$ cat src/rtl/fifo_packetizer.sv
`default_nettype none
// ============================================================================
// Module      : fifo_packetizer
// Description : Drains a single-clock byte FIFO and emits framed packets on a
//               valid/ready byte stream:
//                   SOF_BYTE, LEN, LEN payload bytes, CSUM
//               where LEN + payload + CSUM == 0 (mod 256). A packet is sent
//               when the FIFO holds MAX_LEN bytes, or as a short packet after
//               the FIFO has been non-empty for TIMEOUT idle cycles.
// Ports       : clk        - clock, rising edge
//               rst        - asynchronous reset, active low
//               fifo_data  - FIFO registered read data (valid after rd_en)
//               fifo_empty - FIFO empty flag
//               fifo_count - FIFO occupancy, 0..64
//               fifo_rd_en - FIFO read strobe, one cycle per payload byte
//               out_data   - stream byte
//               out_valid  - stream byte valid
//               out_ready  - sink accepts the byte this cycle
//               out_sof    - marks the header byte
//               out_eof    - marks the checksum byte
//               busy       - high outside IDLE
//               pkt_count  - completed packets, wraps
// Revision    : 1.0 - initial release
// ============================================================================
module fifo_packetizer #(
    parameter int         MAX_LEN  = 16,
    parameter int         TIMEOUT  = 32,
    parameter logic [7:0] SOF_BYTE = 8'hA5
) (
    input  logic        clk,
    input  logic        rst,
    input  logic [7:0]  fifo_data,
    input  logic        fifo_empty,
    input  logic [7:0]  fifo_count,
    output logic        fifo_rd_en,
    output logic [7:0]  out_data,
    output logic        out_valid,
    input  logic        out_ready,
    output logic        out_sof,
    output logic        out_eof,
    output logic        busy,
    output logic [15:0] pkt_count
);

    localparam int         c_IDLE_W   = $clog2(TIMEOUT);
    localparam logic [7:0] c_MAX_LEN8 = 8'(MAX_LEN);
    localparam logic [6:0] c_MAX_LEN7 = 7'(MAX_LEN);
    localparam logic [c_IDLE_W-1:0] c_TO_LAST = c_IDLE_W'(TIMEOUT - 1);

    localparam logic [2:0] c_ST_IDLE = 3'd0;
    localparam logic [2:0] c_ST_HDR  = 3'd1;
    localparam logic [2:0] c_ST_LEN  = 3'd2;
    localparam logic [2:0] c_ST_RD   = 3'd3;
    localparam logic [2:0] c_ST_DATA = 3'd4;
    localparam logic [2:0] c_ST_CSUM = 3'd5;

    logic [2:0]          r_state;
    logic [2:0]          w_next;
    logic [6:0]          r_len;
    logic [6:0]          r_remaining;
    logic [7:0]          r_csum;
    logic [c_IDLE_W-1:0] r_idle_cnt;
    logic [15:0]         r_pkt_count;
    logic                w_hs;

    // The read length never exceeds the occupancy snapshot and there is no
    // other reader, so the empty flag carries no information for this block.
    logic w_unused_empty;
    assign w_unused_empty = fifo_empty;

    assign w_hs      = out_valid && out_ready;
    assign pkt_count = r_pkt_count;

    // State register
    always_ff @(posedge clk or negedge rst) begin
        if (!rst) begin
            r_state <= c_ST_IDLE;
        end else begin
            r_state <= w_next;
        end
    end

    // Next-state logic
    always_comb begin
        w_next = r_state;
        case (r_state)
            c_ST_IDLE: begin
                if (fifo_count >= c_MAX_LEN8) begin
                    w_next = c_ST_HDR;
                end else if ((fifo_count != 8'd0) && (r_idle_cnt == c_TO_LAST)) begin
                    w_next = c_ST_HDR;
                end
            end
            c_ST_HDR:  if (w_hs) w_next = c_ST_LEN;
            c_ST_LEN:  if (w_hs) w_next = c_ST_RD;
            c_ST_RD:   w_next = c_ST_DATA;
            c_ST_DATA: begin
                if (w_hs) begin
                    w_next = (r_remaining == 7'd1) ? c_ST_CSUM : c_ST_RD;
                end
            end
            c_ST_CSUM: if (w_hs) w_next = c_ST_IDLE;
            default:   w_next = c_ST_IDLE;
        endcase
    end

    // Outputs decoded from the registered state; in DATA the byte comes
    // straight from the FIFO's output register, which holds until the next read.
    always_comb begin
        fifo_rd_en = 1'b0;
        out_data   = 8'd0;
        out_valid  = 1'b0;
        out_sof    = 1'b0;
        out_eof    = 1'b0;
        busy       = (r_state != c_ST_IDLE);
        case (r_state)
            c_ST_HDR: begin
                out_data  = SOF_BYTE;
                out_sof   = 1'b1;
                out_valid = 1'b1;
            end
            c_ST_LEN: begin
                out_data  = {1'b0, r_len};
                out_valid = 1'b1;
            end
            c_ST_RD: begin
                fifo_rd_en = 1'b1;
            end
            c_ST_DATA: begin
                out_data  = fifo_data;
                out_valid = 1'b1;
            end
            c_ST_CSUM: begin
                out_data  = 8'd0 - r_csum;
                out_eof   = 1'b1;
                out_valid = 1'b1;
            end
            default: ;
        endcase
    end

    // Datapath: length snapshot, idle timer, running checksum, packet counter
    always_ff @(posedge clk or negedge rst) begin
        if (!rst) begin
            r_len       <= 7'd0;
            r_remaining <= 7'd0;
            r_csum      <= 8'd0;
            r_idle_cnt  <= '0;
            r_pkt_count <= 16'd0;
        end else begin
            case (r_state)
                c_ST_IDLE: begin
                    if (fifo_count >= c_MAX_LEN8) begin
                        r_len      <= c_MAX_LEN7;
                        r_idle_cnt <= '0;
                    end else if (fifo_count != 8'd0) begin
                        if (r_idle_cnt == c_TO_LAST) begin
                            // Below MAX_LEN here, so the count fits in 7 bits
                            r_len      <= fifo_count[6:0];
                            r_idle_cnt <= '0;
                        end else begin
                            r_idle_cnt <= r_idle_cnt + 1'b1;
                        end
                    end else begin
                        r_idle_cnt <= '0;
                    end
                end
                c_ST_HDR: begin
                    if (w_hs) begin
                        r_csum      <= 8'd0;
                        r_remaining <= r_len;
                    end
                end
                c_ST_LEN: begin
                    if (w_hs) r_csum <= r_csum + {1'b0, r_len};
                end
                c_ST_DATA: begin
                    if (w_hs) begin
                        r_csum      <= r_csum + fifo_data;
                        r_remaining <= r_remaining - 7'd1;
                    end
                end
                c_ST_CSUM: begin
                    if (w_hs) r_pkt_count <= r_pkt_count + 16'd1;
                end
                default: ;
            endcase
        end
    end

endmodule
`default_nettype wire
$ cat config.mk
export PLATFORM = asap7
export DESIGN_NAME = fifo_packetizer
export DESIGN_NICKNAME = d
export VERILOG_FILES = /design/src/rtl/fifo_packetizer.sv
export SDC_FILE = /design/constraint.sdc
export NUM_CORES = 1
export LEC_CHECK = 0
export BUFFER_PORTS_ARGS = -buffer_cell BUFx2_ASAP7_75t_R
export CAP_MARGIN = 20
export CORE_UTILIZATION = 42
export CORNER = WC
export CTS_CLUSTER_DIAMETER = 5
export DETAILED_ROUTE_END_ITERATION = 10
export PLACE_DENSITY = 0.59
export SYNTH_ARGS = -nofsm -noshare
export SYNTH_HDL_FRONTEND = slang
export SYNTH_SLANG_ARGS = --single-unit
$ cat constraint.sdc
# times in ps, capacitances in fF
create_clock -name clk -period 750 [get_ports clk]
set_clock_uncertainty 15 [all_clocks]
set_input_delay 37.5 -clock clk [delete_from_list [all_inputs] [get_ports clk]]
set_output_delay 37.5 -clock clk [all_outputs]
set_load 5 [all_outputs]
==> summary.md, run 1 <==
| Metric | Value |
|---|---|
| Core area | 106 µm² |
| Height of the die | 12.4 µm |
| Initial Util | 42.7% |
| H-tree depth | 2 |
| Final Hold Viols | 0 |
| Largest cells by area after synthesis | DFFASRHQNx1 (37%), XNOR2x2 (7.8%), AO21x1 (6.0%), OA21x2 (4.9%), INVx1 (4.7%) |
| Crit end category | flop |
| Post-CTS setup repair buffer count | 0 |
| RePlAce Congestion | 0.535 |
| Distinct cells, synth | 33 |
| Share of cells above drive strength 1 | 37.7% |
| Drt pass-1 iters | 2 |
| Crit path DAT | 740 ps |
| Fin crit share | 89.4% |
| Hold depth | 3 |
| Clock sinks | 44 |
| Register bit count reported by yosys | 44 |
| Total wire length | 973 µm |
| Drt wl/cell | 1.86 µm |
| CTS clk-pin slew, worst paths | 69 ps |
| Max frequency | 1.49 GHz |
| Synth top cells by count | INVx1 (49), DFFASRHQNx1 (44), AO21x1 (31) |
| Hold path start | fifo_count[7] |
| N_diodes | 0 |
| Clk buf depth | 2 |
| Pre-CTS setup slack | 93.9 ps |
| Post-Syn Area | 45.4 µm² |
| Critical Path RT | 819 ps |
| Hold-fix buffers, CTS | 14 |
| Slew @ Worst Pin | 220 ps |
| Die span in x | 12.4 µm |
| Total clock buffers created by CTS | 5 |
| Max Cap Viol | 0 |
| Setup TNS | 0 ps |
| Cells on worst reg2reg path | 10 |
| Worst hold path class | input pin to flop |
| Setup Viol. Count Final | 0 |
| Vias in the first global route | 3256 |
| Synth Instances | 342 |
| Multi-input logic area | 25.4 µm² |
| Synth top area share | 36.7% |
| RSZ-0062 raised after global routing | false |
| DR iter-0 viols | 65 |
| Power per cell area | 5660 nW/µm² |
| First-pass GRT wire length | 1570 µm |
| Worst Hold Path EP | r_idle_cnt[3] |
| Syn Area/Cell | 0.133 µm² |
| IO buf count | 47 |
| DIE AREA | 154 µm² |
| Num ports | 49 |
| M3 wire length | 479 µm |
| Via count | 3628 |
| Fin crit period | 670 ps |
| Detail Route Antenna Nets | 0 |
| CTS tree | built |
| Sequential-to-total area share from yosys stat | 36.7% |
| Status | complete, no violations |
| FF-to-FF Start | r_state[2] |
| Post-cts resize count | 0 |
| Most numerous cell in the Yosys netlist | INVx1 |
| Num rows | 38 |
| Overflow after GRT | 0 |
| FF-to-FF setup slack | 80 ps |
| Final slew viol count | 0 |
| Static leakage | 545 nW |
| CP Max Fanout | 19 |
| DRC violations left | 0 |
| Ys Warns | 1 |
| CP Class | flop to flop |
| Ys async rst share | 100% |
| Rel. slew slack | 31.2% |
| Root Buffer | BUFx2 |
| Leading area contributor after synthesis | DFFASRHQNx1 |
| Fillers | 596 |
| Area Growth Syn to Fin | 19.1% |
| Maximum vdd drop | 1.58 mV |
| Reg2Reg Capture Point | r_csum[6] |
| Final WS setup | 79.8 ps |
| Pin count of the biggest net entering global routing | 32 |
| M4 WL post-DR | 82 µm |
| # nets final | 467 |
| Primary FF master, synth | DFFASRHQNx1 |
| Setup crit start kind | flop |
| GRT Util Overall | 7.94% |
| Vias per inst | 6.95 |
| Post-DP HPWL | 732 µm |
| M2 WL | 386 µm |
| Clock latency at the later pin of the worst-skew pair | 86 ps |
| Register area | 16.7 µm² |
worst max path at each step:
stage,start,slack (ps),cells past startpoint,endpoint
final,r_state[2],80,10,r_csum[6]
after detailed placement,r_state[1],94,8,pkt_count[15]
after floorplan,r_state[1],66,8,pkt_count[15]
after global placement,r_state[1],100,8,pkt_count[15]
after CTS,r_state[1],84,8,pkt_count[15]
after global routing,r_state[1],62,8,pkt_count[15]
per-stage QoR:
stage          std cells  hold slack (ps)  cell area, µm²  total power [mW]  util, %
6_report             522             5.74            54.1             0.306     50.9
4_1_cts              521             3.76            54.1             0.307     50.8
2_1_floorplan        385            -5.75            47.3             0.246        -
3_5_place_dp         500             40.5            52.4             0.277     49.2
3_3_place_gp         500             40.2            52.4             0.277     49.2
5_1_grt              522             1.40            54.1             0.318     50.9
metal layers:
metal | track usage, % | vias up | part of all wire, %
M4 | 2.03 | 32 | 8.4
M3 | 15.7 | 194 | 49
M7 | 0 | - | 0
M1 | - | 1346 | -
M5 | 1.96 | 0 | 2.7
M6 | 0 | 0 | 0
M2 | 19.1 | 2056 | 40
critical path, stage by stage, from the launching register on:
cell         delay [ps]
DFFASRHQNx1         106
BUFx2                64
INVx1                35
BUFx2                56
AND2x2               85
AOI21x1              44
OA211x2              66
AO21x1               40
OA211x2              55
OA211x2              50
AO221x1              47
where the power goes:
group          internal, mW  switching [mW]
registers            0.0654          0.0173
clock network        0.0104          0.0186
logic                0.0916           0.102
total                 0.167           0.138
logic make-up (layout without fill, tap and decap cells):
kind of cell,Yosys count,after routing,share of synthesized area [%]
AOI/OAI and AO/OA,105,105,26.0
DFF,44,44,36.7
adders and majority gates,3,3,1.03
other,1,44,0.0962
buffers and inverters,65,126,7.28
and+or+nand+nor,98,98,19.7
xor gates and xnor gates,26,26,9.21
cell usage in the layout (no fill, tap or decap), types with 6 or more instances in the layout:
| cell | instances |
|---|---|
| AND2x2 | 24 |
| AND3x1 | 19 |
| AO21x1 | 31 |
| AO221x1 | 6 |
| AO32x1 | 6 |
| BUFx2 | 75 |
| DFFASRHQNx1 | 44 |
| INVx1 | 49 |
| NAND2x1 | 10 |
| NOR2x1 | 8 |
| OA211x2 | 7 |
| OA21x2 | 22 |
| OAI21x1 | 16 |
| OR2x2 | 7 |
| OR3x1 | 13 |
| OR4x1 | 7 |
| TIEHIx1 | 44 |
| XNOR2x2 | 22 |
layout make-up:
cell class / instances / area share (%)
Clock buffer: 6 / 1.05
Clock inverter: 1 / 0.162
Inverter: 49 / 3.96
Multi-Input combinational cell: 232 / 46.9
Sequential cell: 44 / 30.8
Tap cell: 76 / 4.09
Tie cell: 44 / 3.56
Timing Repair Buffer: 70 / 9.43
state kept, by name (all words and copies together), names as in the netlist:
name / count
r_remaining: 7
r_state: 3
r_csum: 8
r_idle_cnt: 5
r_len: 5
pkt_count: 16
Note: power is estimated with default switching activity, not from simulation.
==> run 2: changes to the inputs <==
--- a/config.mk
+++ b/config.mk
@@ -5,12 +5,14 @@
 export SDC_FILE = /design/constraint.sdc
 export NUM_CORES = 1
 export LEC_CHECK = 0
+export ABC_AREA = 1
 export BUFFER_PORTS_ARGS = -buffer_cell BUFx2_ASAP7_75t_R
 export CAP_MARGIN = 20
 export CORE_UTILIZATION = 42
 export CORNER = WC
 export CTS_CLUSTER_DIAMETER = 5
 export DETAILED_ROUTE_END_ITERATION = 10
+export GPL_ROUTABILITY_DRIVEN = 1
 export PLACE_DENSITY = 0.59
 export SYNTH_ARGS = -nofsm -noshare
 export SYNTH_HDL_FRONTEND = slang
==> run 2 against run 1 <==
Register-to-register slack improved by 41 ps. Critical path depth fell by 3. First-iteration DRC count fell by 1.5%. Routed wire length fell by 0.51%. Global-route usage fell by 0.49 points. Sequential share of layout area fell by 1.1 points. Via count fell by 2.1%. Critical path type is now flop to output port. Die area rose by 5.5%. Maximum frequency rose by 5.0%. Synthesized cell count rose by 12%. Flip-flop and latch count did not move. Largest cell class unchanged. Synthesized area rose by 6.5%.
==> summary.md, run 2 <==
| Metric | Value |
|---|---|
| Post-Syn Area | 48.4 µm² |
| Num rows | 39 |
| Synth top area share | 34.4% |
| Fillers | 628 |
| RSZ-0062 raised after global routing | false |
| Rel. slew slack | 44.9% |
| Layout Utilization | 49.9% |
| Max frequency | 1.57 GHz |
| Leading area contributor after synthesis | DFFASRHQNx1 |
| Final Hold Viols | 0 |
| Total wire length | 968 µm |
| Detail Route Antenna Nets | 0 |
| Maximum vdd drop | 2.64 mV |
| Die span in x | 12.7 µm |
| CP Class | flop to output port |
| Register bit count reported by yosys | 44 |
| Setup Viol. Count Final | 0 |
| Switching power total | 0.172 mW |
| Num ports | 49 |
| Fin crit share | 85.1% |
| Drt pass-1 iters | 3 |
| RePlAce Congestion | 0.535 |
| First-pass GRT wire length | 1560 µm |
| Crit path DAT | 586 ps |
| Via count | 3552 |
| Crit end category | output port |
| Vias in the first global route | 3234 |
| Overflow after GRT | 0 |
| Area Growth Syn to Fin | 16.1% |
| Placement Cell Area | 54.9 µm² |
| Post-DP HPWL | 770 µm |
| Multi-input logic area | 27.1 µm² |
| Sequential share of power | 28.0% |
| Pint | 0.173 mW |
| Ys Warns | 1 |
| DR iter-0 viols | 64 |
| Net Sw Frac | 49.7% |
| Ys async rst share | 100% |
| DRC violations left | 0 |
| Worst hold path class | input pin to asynchronous set/reset pin |
| Distinct cells, synth | 33 |
| Static leakage | 561 nW |
| Core area | 113 µm² |
| Synth Instances | 382 |
| Most numerous cell in the Yosys netlist | INVx1 |
| Clock latency at the later pin of the worst-skew pair | 84 ps |
| Vias per inst | 6.42 |
| Setup TNS | 0 ps |
| Height of the die | 12.7 µm |
| CTS clk-pin slew, worst paths | 40 ps |
| GRT Util Overall | 7.45% |
| Clk buf depth | 2 |
| Slew @ Worst Pin | 176 ps |
| Drt wl/cell | 1.75 µm |
| DIE AREA | 162 µm² |
| Design Area, Final | 56.2 µm² |
| Synth top cells by count | INVx1 (71), DFFASRHQNx1 (44), OAI21x1 (36) |
| # nets final | 496 |
| Post-cts resize count | 0 |
| Share of total power in combinational logic | 62.5% |
| Syn Area/Cell | 0.127 µm² |
| Pre-CTS setup slack | 128 ps |
| Commonest cells after routing, fill and taps aside | INVx1 (71), BUFx2 (58), DFFASRHQNx1 (44), TIEHIx1 (44), OAI21x1 (36) |
| Status | complete, no violations |
| CP Max Fanout | 15 |
| Total clock buffers created by CTS | 5 |
| Largest cells by area after synthesis | DFFASRHQNx1 (34%), OAI21x1 (8.7%), INVx1 (6.4%), XOR2x2 (5.6%), NAND2x1 (5.2%) |
| Clock sinks | 44 |
| Final WS setup | 112 ps |
| Critical Path RT | 698 ps |
| Max FFs per register | 16 |
| H-tree depth | 2 |
| Sequential-to-total area share from yosys stat | 34.4% |
| Commonest non-fill, non-tap cell in the layout | INVx1 |
| Share of cells above drive strength 1 | 25.1% |
| Clk pwr share | 9.5% |
| IO buf count | 47 |
| Root Buffer | BUFx4 |
| Initial Util | 43.0% |
| Power per cell area | 6150 nW/µm² |
| Max Cap Viol | 0 |
| Fin crit period | 638 ps |
| Setup crit start kind | flop |
| Pin count of the biggest net entering global routing | 27 |
| Register area | 16.7 µm² |
| Final slew viol count | 0 |
| Primary FF master, synth | DFFASRHQNx1 |
| CTS tree | built |
| N_diodes | 0 |
==> run 2: cell count changes in the layout (fill, tap and decap cells not counted), moves of 14 or more <==
cell     change
OAI21x1     +20
AOI21x1     +16
XNOR2x2     -21
NOR2x1      +19
XOR2x2      +14
INVx1       +22
OA21x2      -14
NAND2x1     +19
BUFx2       -17
==> run 2: power by group through the flow <==
stage	logic (mW)	clock network (mW)	registers (mW)
2_1_floorplan	0.191	0	0.0915
3_3_place_gp	0.215	0	0.0982
3_5_place_dp	0.216	0	0.0985
4_1_cts	0.217	0.0331	0.0972
5_1_grt	0.227	0.0349	0.0991
6_report	0.216	0.0327	0.0969
==> run 2: layout make-up <==
| cell class | instances | share of cell area [%] |
|---|---|---|
| clock buffers | 6 | 1.27 |
| clock inverters | 1 | 0.156 |
| inverters | 73 | 5.73 |
| multi-input cells | 249 | 48.2 |
| flip-flops and latches | 44 | 29.7 |
| well taps | 78 | 4.05 |
| tie cells | 44 | 3.42 |
| repair buffers | 58 | 7.52 |
==> run 2: logic make-up (layout without fill, tap and decap cells) <==
logic type | count (synthesis) | in the layout | synth area share [%]
AOI/OAI and AO/OA | 103 | 103 | 23.7
xor gates and xnor gates | 18 | 18 | 5.96
adders and majority gates | 2 | 2 | 0.693
buffers and inverters | 88 | 138 | 9.55
DFF | 44 | 44 | 34.4
other | 1 | 44 | 0.0903
and+or+nand+nor | 126 | 126 | 25.6
==> run 2: repair_timing <==
action | in CTS | in global routing
hold buffers | 7 | 0
endpoints found under the hold margin | 24 | 0
setup buffers | 0 | 0
==> run 2: stage by stage <==
step / hold WS, ps / cells / total power, mW
floorplan: -5.75 / 425 / 0.283
global placement: 54.7 / 539 / 0.313
detailed placement: 55.3 / 539 / 0.315
CTS: 4.32 / 553 / 0.347
global route: 6.21 / 553 / 0.361
finish: 1.42 / 553 / 0.345
==> run 2: worst paths after layout <==
path,start,to,slack (ps),depth (start not counted)
setup reg to reg,r_state[0],r_csum[6],121,10
hold reg to reg,pkt_count[12],pkt_count[12],78,1
min in group clk,fifo_data[0],r_csum[0],5,4
hold / removal,rst,r_csum[5],1,3
setup / recovery,r_state[0],out_data[7],112,7
max in group asynchronous,rst,pkt_count[12],659,3
==> run 2: critical path, stage by stage, from the launching register on <==
cell and delay, ps:
DFFASRHQNx1 143, NAND2x2 77, NOR2x2 77, BUFx2 72, NAND2x1 34, NAND2x1 17, AO21x1 34, BUFx2 42
==> run 2: routing by layer <==
layer | routed length, µm | global-route usage (%) | vias up
M7 | 0 | 0 | -
M6 | 0 | 0 | 0
M5 | 25 | 1.84 | 0
M4 | 69 | 1.98 | 33
M3 | 466 | 14.6 | 156
M2 | 407 | 18.0 | 1981
M1 | - | - | 1382
==> run 3: changes to the inputs <==
--- a/config.mk
+++ b/config.mk
@@ -8,12 +8,14 @@
 export ABC_AREA = 1
 export BUFFER_PORTS_ARGS = -buffer_cell BUFx2_ASAP7_75t_R
 export CAP_MARGIN = 20
+export CELL_PAD_IN_SITES_DETAIL_PLACEMENT = 0
+export CELL_PAD_IN_SITES_GLOBAL_PLACEMENT = 1
 export CORE_UTILIZATION = 42
 export CORNER = WC
 export CTS_CLUSTER_DIAMETER = 5
 export DETAILED_ROUTE_END_ITERATION = 10
 export GPL_ROUTABILITY_DRIVEN = 1
-export PLACE_DENSITY = 0.59
+export PLACE_DENSITY = 0.72
 export SYNTH_ARGS = -nofsm -noshare
 export SYNTH_HDL_FRONTEND = slang
 export SYNTH_SLANG_ARGS = --single-unit
==> run 3 against run 2 <==
Flip-flop and latch count unchanged. Design area unchanged. Die area unchanged. Non-clock buffer count unchanged. Critical endpoint unchanged. Core utilization unchanged. Global-route usage decreased by 0.060 points. Clock power about the same. Register-to-register slack improved by 7 ps.
==> summary.md, run 3 (synthesis results as in run 2) <==
| Metric | Value |
|---|---|
| Status | complete, no violations |
| WHS | 1.60 ps |
| Critical Path RT | 698 ps |
| CTS tree | built |
| CTS clk-pin slew, worst paths | 39 ps |
| Maximum vdd drop | 2.94 mV |
| CP Max Fanout | 15 |
| Initial Util | 43.0% |
| Static leakage | 561 nW |
| Total clock buffers created by CTS | 5 |
| N_diodes | 0 |
| Commonest non-fill, non-tap cell in the layout | INVx1 |
| Commonest cells after routing, fill and taps aside | INVx1 (71), BUFx2 (58), DFFASRHQNx1 (44), TIEHIx1 (44), OAI21x1 (36) |
| DIE AREA | 162 µm² |
| Core area | 113 µm² |
| Vias per inst | 6.41 |
| IO buf count | 47 |
| Crit path DAT | 584 ps |
| Via count | 3544 |
| Power per cell area | 6140 nW/µm² |
| GRT Util Overall | 7.39% |
| Total wire length | 955 µm |
| Slew @ Worst Pin | 170 ps |
| Max FFs per register | 16 |
| Layout Utilization | 49.9% |
| Worst hold path class | input pin to asynchronous set/reset pin |
| Max frequency | 1.57 GHz |
| Clock latency at the later pin of the worst-skew pair | 83 ps |
| Setup crit start kind | flop |
| RePlAce Congestion | 0.544 |
| Setup Viol. Count Final | 0 |
| Post-DP HPWL | 758 µm |
| Height of the die | 12.7 µm |
| Final Hold Viols | 0 |
| CP Buf/Inv Count | 2 |
| Detail Route Antenna Nets | 0 |
| Pin count of the biggest net entering global routing | 24 |
| Root Buffer | BUFx4 |
| Clk buf depth | 2 |
| Num ports | 49 |
| Share of cells above drive strength 1 | 25.1% |
| CP Class | flop to output port |
| Fin crit period | 636 ps |
| CP max-delay cell | DFFASRHQNx1 |
| Drt pass-1 iters | 3 |
| Clock sinks | 44 |
| Largest stage delay, worst path | 142 ps |
| Cell family with most CP delay | simple AND/OR/NAND/NOR gates |
| # nets final | 496 |
| Die span in x | 12.7 µm |
| Tot Pwr | 0.345 mW |
| Fin crit share | 84.8% |
| Crit end category | output port |
| Area Growth Syn to Fin | 16.1% |
| DRC violations left | 0 |
| Worst path cell trace | NAND2x2, NOR2x2, BUFx2, NAND2x1, NAND2x1, AO21x1, BUFx2 |
| Num rows | 39 |
| First-pass GRT wire length | 1560 µm |
| Rel. slew slack | 47.0% |
| RSZ-0062 raised after global routing | false |
| Final slew viol count | 0 |
| Max Cap Viol | 0 |
| H-tree depth | 2 |
| Setup TNS | 0 ps |
| DR iter-0 viols | 66 |
| Vias in the first global route | 3267 |
| Drt wl/cell | 1.73 µm |
| Overflow after GRT | 0 |
## run 3: cell counts in the layout (fill, tap and decap cells not counted)
No cell type changed its count.
## run 3: cell type report
type,instances,area (µm²)
fillers,633,56.4
multi-input cells,249,27.1
flip-flops and latches,44,16.7
repair buffers,58,4.23
inverters,73,3.22
well taps,78,2.27
tie cells,44,1.92
clock buffers,6,0.714
clock inverters,1,0.0875
## run 3: what timing repair did
action,CTS,global route
setup buffers,0,0
hold buffers,7,0
gates resized for setup,0,0
hold endpoints to repair,27,0
## run 3: path summary, 6_finish.rpt
check                              from            to  slack (ps)  cells past startpoint
setup / recovery             r_state[0]   out_data[7]         114                      7
hold / removal                      rst     r_csum[4]           2                      3
setup reg to reg             r_state[0]     r_csum[6]         128                     10
hold reg to reg            pkt_count[3]  pkt_count[3]          76                      1
max in group asynchronous           rst  pkt_count[7]         667                      3
min in group clk           fifo_data[0]     r_csum[0]           5                      4
## run 3: through the flow
| step | setup slack, ps | area [µm²] | std cells |
|---|---|---|---|
| 2_1_floorplan | 201 | 50.3 | 425 |
| 3_3_place_gp | 135 | 54.9 | 539 |
| 3_5_place_dp | 129 | 54.9 | 539 |
| 4_1_cts | 111 | 56.2 | 553 |
| 5_1_grt | 93.1 | 56.2 | 553 |
| 6_report | 114 | 56.2 | 553 |
## run 3: worst reg2reg max path, stage by stage (launching register included)
cell	delay [ps]
DFFASRHQNx1	142
NAND2x2	78
NOR2x2	76
NAND2x1	53
NAND2x1	34
FAx1	56
AOI21x1	35
AOI21x1	32
OAI21x1	24
AND2x2	35
OAI21x1	17
## run 3: layer usage
metal / wire [µm] / share of wire (%) / up-vias / track usage [%]
M7: 0 / 0 / - / 0
M6: 0 / 0 / 0 / 0
M5: 23 / 2.4 / 0 / 1.82
M4: 69 / 7.2 / 33 / 2.00
M3: 452 / 47 / 159 / 13.7
M2: 409 / 43 / 1970 / 18.8
M1: - / - / 1382 / -
## run 3: power breakdown
| group | internal [mW] | switching (mW) |
|---|---|---|
| registers | 0.0727 | 0.0241 |
| clock network | 0.0144 | 0.0180 |
| logic | 0.0860 | 0.129 |
| total | 0.173 | 0.171 |
